`src/rtl/cpu_defs.sv`:
```
// Shared types and constants for the MEM-stage exception arbiter.
// Latency: n/a (declarations only).
// Backpressure: n/a.
package cpu_defs;

    typedef enum logic [1:0] {
        PLAIN  = 2'd0,
        BADVA  = 2'd1,
        TLB    = 2'd2,
        REFILL = 2'd3
    } exc_kind_t;

    typedef enum logic [1:0] {
        IDLE     = 2'd0,
        COMMIT   = 2'd1,
        REDIRECT = 2'd2
    } exc_state_t;

    typedef struct packed {
        logic [4:0]  exccode;
        logic [31:0] epc;
        logic        bd;
        logic [31:0] badvaddr;
        logic        badva_we;
        logic        tlb_we;
        logic        is_eret;
    } exc_info_t;

    localparam logic [4:0] EXCCODE_INT  = 5'd0;
    localparam logic [4:0] EXCCODE_MOD  = 5'd1;
    localparam logic [4:0] EXCCODE_TLBL = 5'd2;
    localparam logic [4:0] EXCCODE_TLBS = 5'd3;
    localparam logic [4:0] EXCCODE_ADEL = 5'd4;
    localparam logic [4:0] EXCCODE_ADES = 5'd5;
    localparam logic [4:0] EXCCODE_SYS  = 5'd8;
    localparam logic [4:0] EXCCODE_BP   = 5'd9;
    localparam logic [4:0] EXCCODE_RI   = 5'd10;
    localparam logic [4:0] EXCCODE_OV   = 5'd12;

    // Vector offsets relative to the boot base and to EBase
    localparam logic [31:0] OFS_REFILL        = 32'h0000_0200;
    localparam logic [31:0] OFS_GENERAL       = 32'h0000_0380;
    localparam logic [31:0] OFS_EBASE_REFILL  = 32'h0000_0000;
    localparam logic [31:0] OFS_EBASE_GENERAL = 32'h0000_0180;

    // Every kind except PLAIN records the faulting address
    function automatic logic kind_writes_badva(input exc_kind_t k);
        return k != PLAIN;
    endfunction

    // TLB-class kinds also update EntryHi/Context
    function automatic logic kind_writes_tlb(input exc_kind_t k);
        return (k == TLB) || (k == REFILL);
    endfunction

endpackage

```
`src/rtl/exc_prio_enc.sv`:
```
// Lowest-set-bit priority encoder: bit 0 wins, vld flags any bit set.
// Latency: combinational.
// Backpressure: none.
module exc_prio_enc #(
    parameter int W = 16,
    localparam int IW = (W > 1) ? $clog2(W) : 1
) (
    input  logic [W-1:0]  vec,
    output logic          vld,
    output logic [IW-1:0] idx
);

    // Scan from the top down so the lowest set bit is the last writer
    always_comb begin
        vld = |vec;
        idx = '0;
        for (int i = W - 1; i >= 0; i--) begin
            if (vec[i]) idx = IW'(i);
        end
    end

endmodule

```
`src/rtl/exc_arbiter.sv`:
```
// Registered MEM-stage exception/interrupt/ERET arbiter; EXC_EBASE_EN selects EBase-relative vectors when BEV=0.
// Latency: accept edge T, CP0 write + flush in cycle T+1, redirect from T+2 (>= 3 cycles per event).
// Backpressure: redirect held until if_ready; m_stall freezes MEM whenever the FSM is busy.
module exc_arbiter
    import cpu_defs::*;
#(
    parameter int          NUM_SRC    = 16,
    parameter int          NUM_HW_INT = 6,
    parameter logic [31:0] BOOT_VEC   = 32'hBFC0_0000
) (
    input  logic                   clk,
    input  logic                   rst,
    input  logic                   m_valid,
    input  logic [NUM_SRC-1:0]     m_src_vec,
    input  logic [5*NUM_SRC-1:0]   m_src_code,
    input  logic [2*NUM_SRC-1:0]   m_src_kind,
    input  logic                   m_eret,
    input  logic [31:0]            m_pc,
    input  logic [31:0]            m_badvaddr,
    input  logic                   m_in_delay_slot,
    input  logic [NUM_HW_INT-1:0]  hw_int,
    input  logic [31:0]            cp0_status,
    input  logic [31:0]            cp0_cause,
    input  logic [31:0]            cp0_epc,
    input  logic [31:0]            cp0_ebase,
    input  logic                   if_ready,
    output logic                   m_stall,
    output logic                   flush,
    output logic                   cp0_we,
    output exc_info_t              exc_info,
    output logic                   exc_req,
    output logic [31:0]            exc_addr,
    output logic [NUM_HW_INT-1:0]  int_sync
);

    localparam int IW = (NUM_SRC > 1) ? $clog2(NUM_SRC) : 1;

    exc_state_t            state, state_nxt;
    logic [NUM_HW_INT-1:0] int_meta, int_sync_q;
    logic [7:0]            ip_vec;
    logic                  int_pend, src_vld, accept, exl;
    logic [IW-1:0]         src_idx;
    logic [4:0]            sel_code;
    exc_kind_t             sel_kind;
    logic [31:0]           base, ofs_ref, ofs_gen, ev_epc, ev_addr;
    logic                  ev_bd;
    exc_info_t             ev_info;
    logic                  unused_cp0;

    // Only some CP0 bits matter here; the rest are deliberately ignored
    assign unused_cp0 = ^{cp0_status, cp0_cause, cp0_ebase};

    // Two-flop synchronizer for the asynchronous interrupt lines
    always_ff @(posedge clk or posedge rst) begin
        if (rst) begin
            int_meta   <= '0;
            int_sync_q <= '0;
        end else begin
            int_meta   <= hw_int;
            int_sync_q <= int_meta;
        end
    end

    assign int_sync = int_sync_q;

    // Build Cause.IP: software bits [1:0], hardware lines from bit 2 up
    always_comb begin
        ip_vec = {6'b0, cp0_cause[9:8]};
        for (int i = 0; i < NUM_HW_INT && i < 6; i++) begin
            ip_vec[i+2] = int_sync_q[i];
        end
    end

    assign exl      = cp0_status[1];
    assign int_pend = (|(ip_vec & cp0_status[15:8])) && cp0_status[0] && !exl && !cp0_status[2];

    exc_prio_enc #(.W(NUM_SRC)) u_prio (
        .vec (m_src_vec),
        .vld (src_vld),
        .idx (src_idx)
    );

    assign sel_code = m_src_code[int'(src_idx)*5 +: 5];
    assign sel_kind = exc_kind_t'(m_src_kind[int'(src_idx)*2 +: 2]);
    assign accept   = (state == IDLE) && m_valid && (int_pend || src_vld || m_eret);

    // Resolve the winning event, its EPC/BD and its redirect target
    always_comb begin
        base    = BOOT_VEC;
        ofs_ref = OFS_REFILL;
        ofs_gen = OFS_GENERAL;
`ifdef EXC_EBASE_EN
        if (!cp0_status[22]) begin
            base    = {cp0_ebase[31:12], 12'h000};
            ofs_ref = OFS_EBASE_REFILL;
            ofs_gen = OFS_EBASE_GENERAL;
        end
`endif
        // A nested exception keeps the original EPC/BD
        if (exl) begin
            ev_epc = cp0_epc;
            ev_bd  = cp0_cause[31];
        end else if (m_in_delay_slot) begin
            ev_epc = m_pc - 32'd4;
            ev_bd  = 1'b1;
        end else begin
            ev_epc = m_pc;
            ev_bd  = 1'b0;
        end

        ev_info = '0;
        ev_addr = base + ofs_gen;
        if (int_pend) begin
            ev_info.exccode = EXCCODE_INT;
            ev_info.epc     = ev_epc;
            ev_info.bd      = ev_bd;
        end else if (src_vld) begin
            ev_info.exccode  = sel_code;
            ev_info.epc      = ev_epc;
            ev_info.bd       = ev_bd;
            ev_info.badvaddr = m_badvaddr;
            ev_info.badva_we = kind_writes_badva(sel_kind);
            ev_info.tlb_we   = kind_writes_tlb(sel_kind);
            if (sel_kind == REFILL && !exl) ev_addr = base + ofs_ref;
        end else if (m_eret) begin
            ev_info.is_eret = 1'b1;
            ev_addr         = cp0_epc;
        end
    end

    // Latch the event on accept; held stable through COMMIT and REDIRECT
    always_ff @(posedge clk or posedge rst) begin
        if (rst) begin
            exc_info <= '0;
            exc_addr <= BOOT_VEC + OFS_GENERAL;
        end else if (accept) begin
            exc_info <= ev_info;
            exc_addr <= ev_addr;
        end
    end

    // FSM state register
    always_ff @(posedge clk or posedge rst) begin
        if (rst) state <= IDLE;
        else     state <= state_nxt;
    end

    // FSM next state: commit is always one cycle, redirect waits for fetch
    always_comb begin
        state_nxt = state;
        case (state)
            IDLE:     if (accept) state_nxt = COMMIT;
            COMMIT:   state_nxt = REDIRECT;
            REDIRECT: if (if_ready) state_nxt = IDLE;
            default:  state_nxt = IDLE;
        endcase
    end

    // FSM outputs decoded purely from state
    always_comb begin
        m_stall = (state != IDLE);
        flush   = (state == COMMIT);
        cp0_we  = (state == COMMIT);
        exc_req = (state == REDIRECT);
    end

endmodule
```
`config.mk`:
```
export PLATFORM = ihp-sg13g2
export DESIGN_NAME = exc_arbiter
export DESIGN_NICKNAME = d
export VERILOG_FILES = /design/src/rtl/cpu_defs.sv /design/src/rtl/exc_prio_enc.sv /design/src/rtl/exc_arbiter.sv
export SDC_FILE = /design/constraint.sdc
export NUM_CORES = 1
export LEC_CHECK = 0
export ABC_AREA = 0
export BUFFER_PORTS_ARGS = -buffer_cell sg13g2_buf_2
export CORE_UTILIZATION = 35
export CTS_CLUSTER_DIAMETER = 200
export DETAILED_ROUTE_END_ITERATION = 10
export PLACE_DENSITY = 0.68
export SETUP_SLACK_MARGIN = 0.2
export SLEW_MARGIN = 10
export SYNTH_ARGS = -nofsm -noshare
export SYNTH_HDL_FRONTEND = slang
export SYNTH_HIERARCHICAL = 1
export SYNTH_SLANG_ARGS = --single-unit
```
`constraint.sdc`:
```
create_clock -name clk -period 2.6 [get_ports clk]
set_input_delay 0.13 -clock clk [delete_from_list [all_inputs] [get_ports clk]]
set_output_delay 0.13 -clock clk [all_outputs]
set_load 0.05 [all_outputs]
```
`ihp-sg13g2_excerpts/config.mk`:
```
# Excerpt of ihp-sg13g2/config.mk
# The design's config.mk overrides what is set with ?=.
export DONT_USE_CELLS += \
sg13g2_lgcp_1 \
sg13g2_sighold \
sg13g2_slgcp_1 \
sg13g2_dfrbp_2
export IO_PLACER_V ?= Metal2
export IO_PLACER_H ?= Metal3
export CORE_MARGIN ?= 17.5
export PLACE_DENSITY ?= 0.65
export MIN_ROUTING_LAYER    ?= Metal2
export MAX_ROUTING_LAYER    ?= Metal5
```
`ihp-sg13g2_excerpts/tech.lef`:
```
# Excerpt of ihp-sg13g2/lef/sg13g2_tech.lef
LAYER Metal2
  TYPE ROUTING ;
  DIRECTION VERTICAL ;
  PITCH 0.48 ;
  WIDTH 0.20 ;
END Metal2
LAYER Metal3
  TYPE ROUTING ;
  DIRECTION HORIZONTAL ;
  PITCH 0.42 ;
  WIDTH 0.20 ;
END Metal3
LAYER Metal4
  TYPE ROUTING ;
  DIRECTION VERTICAL ;
  PITCH 0.48 ;
  WIDTH 0.20 ;
END Metal4
LAYER Metal5
  TYPE ROUTING ;
  DIRECTION HORIZONTAL ;
  PITCH 0.42 ;
  WIDTH 0.20 ;
END Metal5
# Excerpt of ihp-sg13g2/lef/sg13g2_stdcell.lef
SITE CoreSite
  CLASS CORE ;
  SIZE 0.48 BY 3.78 ;
END CoreSite
```
`ihp-sg13g2_excerpts/setRC.tcl`:
```
# Excerpt of ihp-sg13g2/setRC.tcl
# kohm/um and pF/um, for estimates until the routed wires are extracted.
set_layer_rc -layer Metal2 -resistance 2.53519E-03 -capacitance 1.69121E-04
set_layer_rc -layer Metal3 -resistance 1.54329E-03 -capacitance 1.82832E-04
set_layer_rc -layer Metal4 -resistance 6.31424E-04 -capacitance 1.66454E-04
set_layer_rc -layer Metal5 -resistance 6.84051E-04 -capacitance 8.57431E-05
set_wire_rc -signal -resistance 2.07259E-03 -capacitance 1.73072E-04
set_wire_rc -clock -resistance 2.48603E-03 -capacitance 1.44812E-04
```
`ihp-sg13g2_excerpts/cells.lib`:
```
/* Parts of the Liberty data used for synthesis and timing (excerpt, values as in the source). It
   holds, for a selection of cell families, the type with the most total area after synthesis of the
   first run. It also covers part of the worst setup path after synthesis of the first run. Some of
   that path's arcs have their delay table, with only the index points near the path's slews and
   loads. Where several tables fit an arc's edges, the slowest sets its delay; tables that set no
   delay on this path are left out. The other tables are samples, cut to their first index points.
   Other cells, attributes and tables are omitted. */
/* ihp-sg13g2/lib/sg13g2_stdcell_typ_1p20V_25C.lib */
library (sg13g2_stdcell_typ_1p20V_25C) {
  delay_model : table_lookup;
  capacitive_load_unit (1,pf);
  leakage_power_unit : "1pW";
  time_unit : "1ns";
  voltage_unit : "1V";
  nom_temperature : 25;
  nom_voltage : 1.2;
  operating_conditions (sg13g2_stdcell_typ_1p20V_25C) {
    process : 1;
    temperature : 25;
    voltage : 1.2;
  }
  power_lut_template (POWER_7x7ds1) {
    variable_1 : input_transition_time;
    variable_2 : total_output_net_capacitance;
  }
  lu_table_template (TIMING_DELAY_7x7ds1) {
    variable_1 : input_net_transition;
    variable_2 : total_output_net_capacitance;
  }
  power_lut_template (passive_POWER_7x1ds1) {
    variable_1 : input_transition_time;
  }
  cell (sg13g2_a22oi_1) {
    area : 10.8486;
    cell_leakage_power : 138.865;
    pin (Y) {
      direction : "output";
      function : "!((A1*A2)+(B1*B2))";
      timing () {
        related_pin : "B2";
        timing_sense : negative_unate;
        timing_type : combinational;
        when : "(A1 * !A2)";
        cell_rise (TIMING_DELAY_7x7ds1) {
          index_1 ("0.0186, 0.0966");
          index_2 ("0.001, 0.0234, 0.039");
          values ( \
            "0.0488768, 0.181292, 0.271338", \
            "0.0767183, 0.216653, 0.307048" \
          );
        }
      }
    }
    pin (A1) {
      direction : "input";
      capacitance : 0.00310361;
      rise_capacitance : 0.00308057;
      fall_capacitance : 0.00312665;
    }
    pin (A2) {
      direction : "input";
      capacitance : 0.00309569;
      rise_capacitance : 0.00314706;
      fall_capacitance : 0.00304433;
    }
    pin (B1) {
      direction : "input";
      capacitance : 0.00303787;
      rise_capacitance : 0.00317505;
      fall_capacitance : 0.0029007;
    }
    pin (B2) {
      direction : "input";
      capacitance : 0.00301539;
      rise_capacitance : 0.00307879;
      fall_capacitance : 0.002952;
    }
  }
  cell (sg13g2_buf_2) {
    area : 9.072;
    pin (X) {
      direction : "output";
      function : "A";
      timing () {
        related_pin : "A";
        timing_sense : positive_unate;
        timing_type : combinational;
        cell_rise (TIMING_DELAY_7x7ds1) {
          index_1 ("0.0186, 0.0966, 0.174");
          index_2 ("0.0468, 0.078, 0.1296, 0.216");
          values ( \
            "0.126202, 0.169967, 0.241918, 0.362315", \
            "0.164723, 0.20844, 0.280341, 0.400506", \
            "0.190429, 0.234213, 0.306203, 0.42641" \
          );
        }
      }
    }
    pin (A) {
      direction : "input";
      capacitance : 0.00261926;
      rise_capacitance : 0.002663;
      fall_capacitance : 0.00257552;
    }
  }
  cell (sg13g2_dfrbpq_1) {
    area : 48.9888;
    cell_leakage_power : 510.516;
    pin (Q) {
      direction : "output";
      function : "IQ";
    }
    pin (CLK) {
      direction : "input";
      capacitance : 0.00276968;
      rise_capacitance : 0.00296935;
      fall_capacitance : 0.00253673;
      internal_power () {
        rise_power (passive_POWER_7x1ds1) {
          index_1 ("0.0186, 0.0966");
          values ( \
            "0.0110468, 0.0106605" \
          );
        }
      }
    }
    pin (D) {
      direction : "input";
      capacitance : 0.00141962;
      rise_capacitance : 0.00140953;
      fall_capacitance : 0.00142972;
    }
    pin (RESET_B) {
      direction : "input";
      capacitance : 0.00508666;
      rise_capacitance : 0.00509659;
      fall_capacitance : 0.00507838;
    }
    ff (IQ,IQN) {
      clear : "RESET_B'";
      clocked_on : "CLK";
      next_state : "D";
    }
  }
  cell (sg13g2_inv_1) {
    area : 5.4432;
    cell_leakage_power : 63.0032;
    pin (Y) {
      direction : "output";
      function : "!(A)";
    }
    pin (A) {
      direction : "input";
      capacitance : 0.00286745;
      rise_capacitance : 0.0029192;
      fall_capacitance : 0.00281571;
    }
  }
  cell (sg13g2_mux4_1) {
    area : 38.1024;
    cell_leakage_power : 464.975;
    pin (X) {
      direction : "output";
      function : "(A0*(!S0*!S1))+(A1*(S0*!S1))+(A2*(!S0*S1))+(A3*(S0*S1))";
      timing () {
        related_pin : "S0";
        timing_sense : negative_unate;
        timing_type : combinational;
        when : "(A2 * !A3 * S1)";
        cell_fall (TIMING_DELAY_7x7ds1) {
          index_1 ("0.0966, 0.174, 0.3294");
          index_2 ("0.001, 0.0234, 0.039");
          values ( \
            "0.234428, 0.315231, 0.355565", \
            "0.259685, 0.3404, 0.380296", \
            "0.296848, 0.377372, 0.417106" \
          );
        }
      }
      internal_power () {
        related_pin : "S1";
        rise_power (POWER_7x7ds1) {
          index_1 ("0.0186, 0.0966");
          index_2 ("0.001, 0.0234, 0.039");
          values ( \
            "0.00743647, 0.00773567, 0.00778137", \
            "0.00772987, 0.00809227, 0.00811607" \
          );
        }
      }
    }
    pin (A0) {
      direction : "input";
      capacitance : 0.0027824;
      rise_capacitance : 0.00282588;
      fall_capacitance : 0.00273892;
    }
    pin (A1) {
      direction : "input";
      capacitance : 0.00275974;
      rise_capacitance : 0.00280055;
      fall_capacitance : 0.00271894;
    }
    pin (A2) {
      direction : "input";
      capacitance : 0.00278105;
      rise_capacitance : 0.0028228;
      fall_capacitance : 0.0027393;
    }
    pin (A3) {
      direction : "input";
      capacitance : 0.00284281;
      rise_capacitance : 0.00288339;
      fall_capacitance : 0.00280222;
    }
    pin (S0) {
      direction : "input";
      capacitance : 0.00824878;
      rise_capacitance : 0.00983066;
      fall_capacitance : 0.0066669;
    }
    pin (S1) {
      direction : "input";
      capacitance : 0.00501805;
      rise_capacitance : 0.0050733;
      fall_capacitance : 0.0049628;
    }
  }
  cell (sg13g2_nor2_2) {
    area : 10.8864;
    pin (Y) {
      direction : "output";
      function : "!(A+B)";
      timing () {
        related_pin : "A";
        timing_sense : negative_unate;
        timing_type : combinational;
        cell_rise (TIMING_DELAY_7x7ds1) {
          index_1 ("0.0186, 0.0966");
          index_2 ("0.001, 0.0234");
          values ( \
            "0.0393946, 0.106203", \
            "0.0627281, 0.136898" \
          );
        }
      }
    }
    pin (A) {
      direction : "input";
      capacitance : 0.00580332;
      rise_capacitance : 0.0057576;
      fall_capacitance : 0.00584904;
    }
    pin (B) {
      direction : "input";
      capacitance : 0.00560432;
      rise_capacitance : 0.00575112;
      fall_capacitance : 0.00545751;
    }
  }
  cell (sg13g2_o21ai_1) {
    area : 9.072;
    cell_leakage_power : 126.64;
    pin (Y) {
      direction : "output";
      function : "!((A1+A2)*B1)";
    }
    pin (A1) {
      direction : "input";
      capacitance : 0.00337155;
      rise_capacitance : 0.00346418;
      fall_capacitance : 0.00327892;
    }
    pin (A2) {
      direction : "input";
      capacitance : 0.0033406;
      rise_capacitance : 0.00352754;
      fall_capacitance : 0.00315366;
    }
    pin (B1) {
      direction : "input";
      capacitance : 0.00320963;
      rise_capacitance : 0.00329962;
      fall_capacitance : 0.00311964;
    }
  }
}
```
# Use of the excerpt's cells after synthesis of the first run
[synth_cells_by_type] lib_cell="dfrbpq_1" count=119 total_area_um2=5829.7
[synth_cells_by_type] lib_cell="mux4_1" count=33 total_area_um2=1257.4
[synth_cells_by_type] lib_cell="a22oi_1" count=75 total_area_um2=813.6
[synth_cells_by_type] lib_cell="o21ai_1" count=66 total_area_um2=598.8
[synth_cells_by_type] lib_cell="inv_1" count=90 total_area_um2=489.9
[synth_cells_by_type] lib_cell="buf_2" count=18 total_area_um2=163.3
[synth_cells_by_type] lib_cell="nor2_2" count=3 total_area_um2=32.7
[synth_cells_by_type] lib_cell="types not in the excerpt (27)" count=230 total_area_um2=2257.1
[synth_cells_by_type] lib_cell="total" count=634 total_area_um2=11442.4

# Worst setup path after synthesis of the first run, arc by arc
# No wires, ideal clock.
[synth_path_start] path_type="input -> register" input_arrival_ns=0.1300
[synth_path_arcs] lib_cell="nor2_2" arc="A->Y" edge_in_out="fall->rise" in_slew_ns=0.0000 output_load_pF=0.0091 cell_delay_ns=0.0574
[synth_path_arcs] lib_cell="nand2_1" arc="B->Y" edge_in_out="rise->fall" in_slew_ns=0.0532 output_load_pF=0.0032 cell_delay_ns=0.0555
[synth_path_arcs] lib_cell="o21ai_1" arc="A2->Y" edge_in_out="fall->rise" in_slew_ns=0.0372 output_load_pF=0.0026 cell_delay_ns=0.0768
[synth_path_arcs] lib_cell="and2_1" arc="B->X" edge_in_out="rise->rise" in_slew_ns=0.0652 output_load_pF=0.0027 cell_delay_ns=0.0945
[synth_path_arcs] lib_cell="buf_2" arc="A->X" edge_in_out="rise->rise" in_slew_ns=0.0281 output_load_pF=0.0745 cell_delay_ns=0.1697
[synth_path_arcs] lib_cell="buf_2" arc="A->X" edge_in_out="rise->rise" in_slew_ns=0.1600 output_load_pF=0.0983 cell_delay_ns=0.2579
[synth_path_arcs] lib_cell="mux4_1" arc="S0->X" edge_in_out="rise->fall" in_slew_ns=0.2086 output_load_pF=0.0028 cell_delay_ns=0.2744
[synth_path_arcs] lib_cell="mux4_1" arc="A3->X" edge_in_out="fall->fall" in_slew_ns=0.0406 output_load_pF=0.0030 cell_delay_ns=0.1873
[synth_path_arcs] lib_cell="a22oi_1" arc="B2->Y" edge_in_out="fall->rise" in_slew_ns=0.0426 output_load_pF=0.0029 cell_delay_ns=0.0690
[synth_path_arcs] lib_cell="inv_1" arc="A->Y" edge_in_out="rise->fall" in_slew_ns=0.0661 output_load_pF=0.0014 cell_delay_ns=0.0332
[synth_path_end] arrival_ns=1.4058 t_required_ns=2.4821 path_slack_ns=1.0763

==> impl_metrics.json, run 1 <==
{
  "syn_inst": 634,
  "synth.top_cell.area_share_pct": 50.9,
  "tns_ps": 0,
  "yosysMostFrequentCell": "dfrbpq_1",
  "grt_pass1_vias": 7236,
  "total_power_w": 0.00854,
  "dp_hpwl_mm": 29.0,
  "min_period_over_period_pct": 64.3,
  "syn_area_sq_um": 11400,
  "vias_per_cell": 5.75,
  "core.rowCount": 47,
  "max_freq_mhz": 598,
  "hold_buffers": 76,
  "path_clk_slew_ps": 20,
  "hold_path_class": "input port to register",
  "io_pins": 447,
  "cap_viol_max_count": 0,
  "worstPathArrival_ps": 1930,
  "worstReg2RegStart": "int_sync[1]$_DFF_PP0_",
  "end_kind": "register",
  "hold_viol_final": 0,
  "clk_path_buf_depth": 3,
  "final_area_sq_um": 17800,
  "wl_metal4_um": 952,
  "ys_top_cells_by_area": "dfrbpq_1 (51%), mux4_1 (11%), a22oi_1 (7.1%), o21ai_1 (5.2%), inv_1 (4.3%)",
  "yosys.area.top_type": "dfrbpq_1",
  "rsz0062_at_grt": "false",
  "tap_cells": 0,
  "grt.overflow.total": 0,
  "die_h_um": 216,
  "ir_worst_vdd_uv": 6950,
  "power_per_cell_area_nw_per_um2": 481,
  "drive_above_1_share_pct": 37.6,
  "portBuffers": 364,
  "htree_levels": 5,
  "path_max_fanout": 8,
  "skew_ps": 18.8,
  "multi_input_area_sq_um": 4750,
  "ys_ff_latch": 119,
  "holdWs_ps": 17.3,
  "worst_slew_pin_slew_ps": 647,
  "place_congestion": 0.634,
  "ant_nets": 0,
  "finalCriticalPeriod_ps": 1670,
  "cp.required_ps": 2860,
  "wirelength_metal2_mm": 18.6,
  "fillers": 1727,
  "max-slew-margin-rel_pct": 74.2,
  "path_class": "register to register",
  "clkLatencyLatePin_ps": 380,
  "synth-warning-count": 4,
  "die_w_um": 216,
  "core_area_sq_um": 32100,
  "startpoint_type": "register",
  "drv_slew": 0,
  "syn2layout_area_growth_pct": 55.1,
  "die_area_sq_um": 46600,
  "grt_max_degree": 17,
  "register_area_sq_um": 5830,
  "cts.sinks": 119,
  "final_nets": 1492,
  "violations": "fanout limit",
  "drtPass1Iterations": 4,
  "syn-num-nets": 966,
  "cts_tree": "built",
  "numCtsBuffers": 49,
  "min_from": "cp0_cause[31]",
  "cts_resized": 0,
  "cts_root_buffer": "buf_8",
  "wl_per_cell_um": 31.5,
  "grt_pass1_wl_mm": 53.1,
  "p_leak_nw": 1050,
  "synthTopCellsByCount": "dfrbpq_1 (119), inv_1 (90), a22oi_1 (75)",
  "drcViolationCount": 0,
  "ys.flop_type": "dfrbpq_1",
  "via_count": 6705,
  "wl_metal3_mm": 17.1,
  "crit_start": "int_sync[1]$_DFF_PP0_",
  "syn_avg_cell_area_sq_um": 18.1,
  "cts_setup_buffers": 0,
  "start_util_pct": 35.7,
  "dpl-instance-area_sq_um": 14900,
  "antenna_found_initial": 0,
  "ys_seq_area_share_pct": 50.9,
  "status": "finished, violations left",
  "setup_violations": 0,
  "wl_mm": 36.7,
  "n_antenna_cell": 0,
  "yosys.cell_types.count": 34,
  "drt-initial-drc-count": 352,
  "drv_fanout": 1,
  "grt_usage_pct": 10.2
}
==> layout by cell type (no fill, tap or decap), drive strengths merged <==
cell type      n
nand2         50
nor2b         13
and3           1
a21oi         27
xor2           9
a21o           3
and4           1
or2            6
and2          17
nor3          17
xnor2          9
buf          488
dlygate4sd3   77
nand3b         2
nor2          21
nor4          15
nand4          4
nand2b         3
a22oi         75
o21ai         66
inv           99
or3            2
a221oi         1
mux4          33
nand3          9
dfrbpq       119
==> path summary, 6_finish.rpt <==
| kind | endpoint | slack (ps) | depth (start not counted) |
|---|---|---|---|
| setup / recovery | exc_info[6]$_DFFE_PP0P_ | 930 | 9 |
| hold / removal | exc_info[35]$_DFFE_PP0P_ | 20 | 4 |
| setup reg to reg | exc_info[6]$_DFFE_PP0P_ | 930 | 9 |
| hold reg to reg | int_sync[3]$_DFF_PP0_ | 190 | 0 |
| max in group asynchronous | exc_info[61]$_DFFE_PP0P_ | 1730 | 5 |
| min in group asynchronous | exc_info[9]$_DFFE_PP0P_ | 160 | 3 |
==> report_power, final <==
| part | total [W] | switching, W | internal, W |
|---|---|---|---|
| sequential | 0.00348 | 0.000197 | 0.00328 |
| combinational | 0.00249 | 0.00171 | 0.000783 |
| clock | 0.00257 | 0.000742 | 0.00183 |
| total | 0.00854 | 0.00265 | 0.00589 |
==> kinds of logic after synthesis <==
kind of cell,after synthesis,share of synthesized area (%)
multiplexers,33,11.0
AO/OA/AOI/OAI,172,15.0
buffers and inverters,131,7.56
XOR/XNOR,18,2.28
AND/OR/NAND/NOR,161,13.2
flip-flops,119,50.9
==> area by class of cell <==
| cell class | instances | area share, % |
|---|---|---|
| clock inverter | 9 | 0.276 |
| sequential | 119 | 32.8 |
| inverter | 90 | 2.76 |
| multi-input combinational | 384 | 26.8 |
| clock buffer | 49 | 8.47 |
| timing repair buffer | 516 | 28.9 |
==> critical path, stage by stage, from the launching register on <==
cell	delay, ps
dfrbpq_1	190
a22oi_1	90
nand4_1	180
nand2_1	110
a21o_1	260
buf_2	170
buf_1	170
buf_1	210
a22oi_1	120
inv_1	50
==> per-stage QoR <==
| stage | util (%) | cells | setup slack [ps] |
|---|---|---|---|
| 6_report | 55.4 | 1167 | 927 |
| 5_1_grt | 55.4 | 1167 | 802 |
| 4_1_cts | 55.3 | 1166 | 945 |
| 3_5_place_dp | 46.6 | 1032 | 665 |
| 3_3_place_gp | 46.6 | 1032 | 685 |
| 2_1_floorplan | - | 634 | 223 |
==> routing by layer <==
layer	global-route usage, %	share of wire [%]
Metal5	0	0
Metal4	0.304	2.6
Metal3	17.1	47
Metal2	24.0	51
==> registers in the layout, indices dropped and copies added (netlist names) <==
name,cells
state,2
exc_addr,32
int_meta,6
int_sync,6
exc_info,73
Note: power is estimated with default switching activity, not from simulation.
==> run 2: changes to the inputs <==
- PLACE_DENSITY: 0.68 -> 0.71
- clock period: 2.6 -> 1.35 ns (I/O delays scaled with it)
==> impl_metrics.json, run 2 (same netlist as run 1, synthesis figures left out) <==
{
  "power_per_cell_area_nw_per_um2": 885,
  "numCtsBuffers": 49,
  "tns_ps": 0,
  "drtPass1Iterations": 5,
  "status": "finished, violations left",
  "setup_violations": 0,
  "p_leak_nw": 959,
  "end_kind": "register",
  "tap_cells": 0,
  "holdWs_ps": 39.8,
  "antenna_found_initial": 0,
  "htree_levels": 5,
  "min_path_cells": 4,
  "via_count": 7286,
  "drive_above_1_share_pct": 43.5,
  "grt_usage_pct": 11.3,
  "slowest_stage": "nand4_1",
  "path_clk_slew_ps": 20,
  "cts_root_buffer": "buf_8",
  "ir_worst_vdd_uv": 15300,
  "io_pins": 447,
  "drv_slew": 0,
  "layout_common_cells": "buf_2 (381), dfrbpq_1 (113), dlygate4sd3_1 (102), inv_1 (97), buf_1 (76)",
  "final_nets": 1589,
  "cp.required_ps": 1600,
  "grt_pass1_vias": 7569,
  "max_freq_mhz": 767,
  "startpoint_type": "register",
  "largestRegisters": "exc_info x73, exc_addr x32",
  "grt.overflow.total": 0,
  "violations": "fanout limit",
  "max-slew-margin-rel_pct": 89.6,
  "worst_slew_pin_slew_ps": 260,
  "clk_path_buf_depth": 3,
  "path_max_fanout": 8,
  "wl_mm": 41.2,
  "syn2layout_area_growth_pct": 76.5,
  "largest_reg_flops": 73,
  "portBuffers": 364,
  "core_area_sq_um": 32100,
  "reg2regPathDepth": 10,
  "worstPathArrival_ps": 1550,
  "drcViolationCount": 0,
  "path_cells": "a22oi_1 > nand4_1 > buf_2 > a21oi_2 > buf_2 > and2_2 > buf_8 > buf_16 > a22oi_1 > inv_1",
  "die_area_sq_um": 46600,
  "grt_max_degree": 17,
  "dp_hpwl_mm": 29.6,
  "slowest_delay_ps": 190,
  "path_class": "register to register",
  "die_w_um": 216,
  "final_common_cell": "buf_2",
  "cts.sinks": 119,
  "grt_pass1_wl_mm": 57.7,
  "core.rowCount": 47,
  "clkLatencyLatePin_ps": 370,
  "hold_viol_final": 0,
  "drt-initial-drc-count": 435,
  "drv_fanout": 1,
  "finalCriticalPeriod_ps": 1300,
  "ant_nets": 0,
  "wl_per_cell_um": 32.5,
  "cts_tree": "built",
  "place_congestion": 0.630,
  "die_h_um": 216,
  "rsz0062_at_grt": "true",
  "min_period_over_period_pct": 96.6,
  "skew_ps": 7.63,
  "cap_viol_max_count": 0,
  "start_util_pct": 35.7,
  "hold_path_class": "input port to register",
  "vias_per_cell": 5.76,
  "n_antenna_cell": 0,
  "top_register": "exc_info"
}
run 2: cell count changes in the layout (fill, tap and decap cells not counted), sizes merged:
cell / delta
dlygate4sd3: +25
buf: +74
run 2: timing repair:
item                       in CTS  in global routing
setup endpoints to repair     104                105
setup buffers                  13                  6
hold buffers                  102                  0
pin swaps                      55                 40
hold endpoints to repair      104                  0
gates resized for setup        67                 41
run 2: routing by layer:
layer | GRT usage, % | wire [um]
Metal2 | 27.7 | 20500
Metal3 | 17.8 | 18500
Metal4 | 0.693 | 2190
Metal5 | 0 | 0
run 2: layout make-up:
| class | instances | area [sq um] |
|---|---|---|
| Clock buffer | 51 | 1520 |
| Clock inverter | 9 | 49.0 |
| Fill cell | 1551 | 11900 |
| Inverter | 90 | 508 |
| Multi-Input combinational cell | 384 | 4900 |
| Sequential cell | 119 | 5840 |
| Timing Repair Buffer | 613 | 7390 |
run 2: report_power, final:
group | total, W | internal [W] | switching [W]
clock network | 0.00499 | 0.00354 | 0.00145
registers | 0.00676 | 0.00632 | 0.000438
logic | 0.00613 | 0.00254 | 0.00359
run 2: per-stage QoR:
stage                     total power, W  setup slack (ps)  area [sq um]  std cells  util [%]
after global placement            0.0117              -109         15900       1084      49.4
after detailed placement          0.0118              -334         15900       1085      49.5
after global routing              0.0185             -55.4         20200       1266      63.0
after CTS                         0.0175               112         19800       1260      61.8
final                             0.0179              46.5         20200       1266      63.0
after floorplan                  0.00976               127         11600        634         -
run 2: worst max-delay path: cells and delay by family, from the launching register on:
family	cells	cell delay, ps
buffers and inverters	5	460
and+or+nand+nor	2	320
AOI/OAI and AO/OA	3	220
DFF	1	180
run 2: path summary, 6_finish.rpt:
kind                                        from  slack (ps)                       end
setup / recovery           int_sync[5]$_DFF_PP0_          50   exc_info[5]$_DFFE_PP0P_
hold / removal                          m_pc[18]          40  exc_info[54]$_DFFE_PP0P_
setup reg to reg           int_sync[5]$_DFF_PP0_          50   exc_info[5]$_DFFE_PP0P_
hold reg to reg            int_meta[1]$_DFF_PP0_         190     int_sync[1]$_DFF_PP0_
max in group asynchronous                    rst         880  exc_info[16]$_DFFE_PP0P_
min in group asynchronous                    rst          80  exc_addr[26]$_DFFE_PP1P_
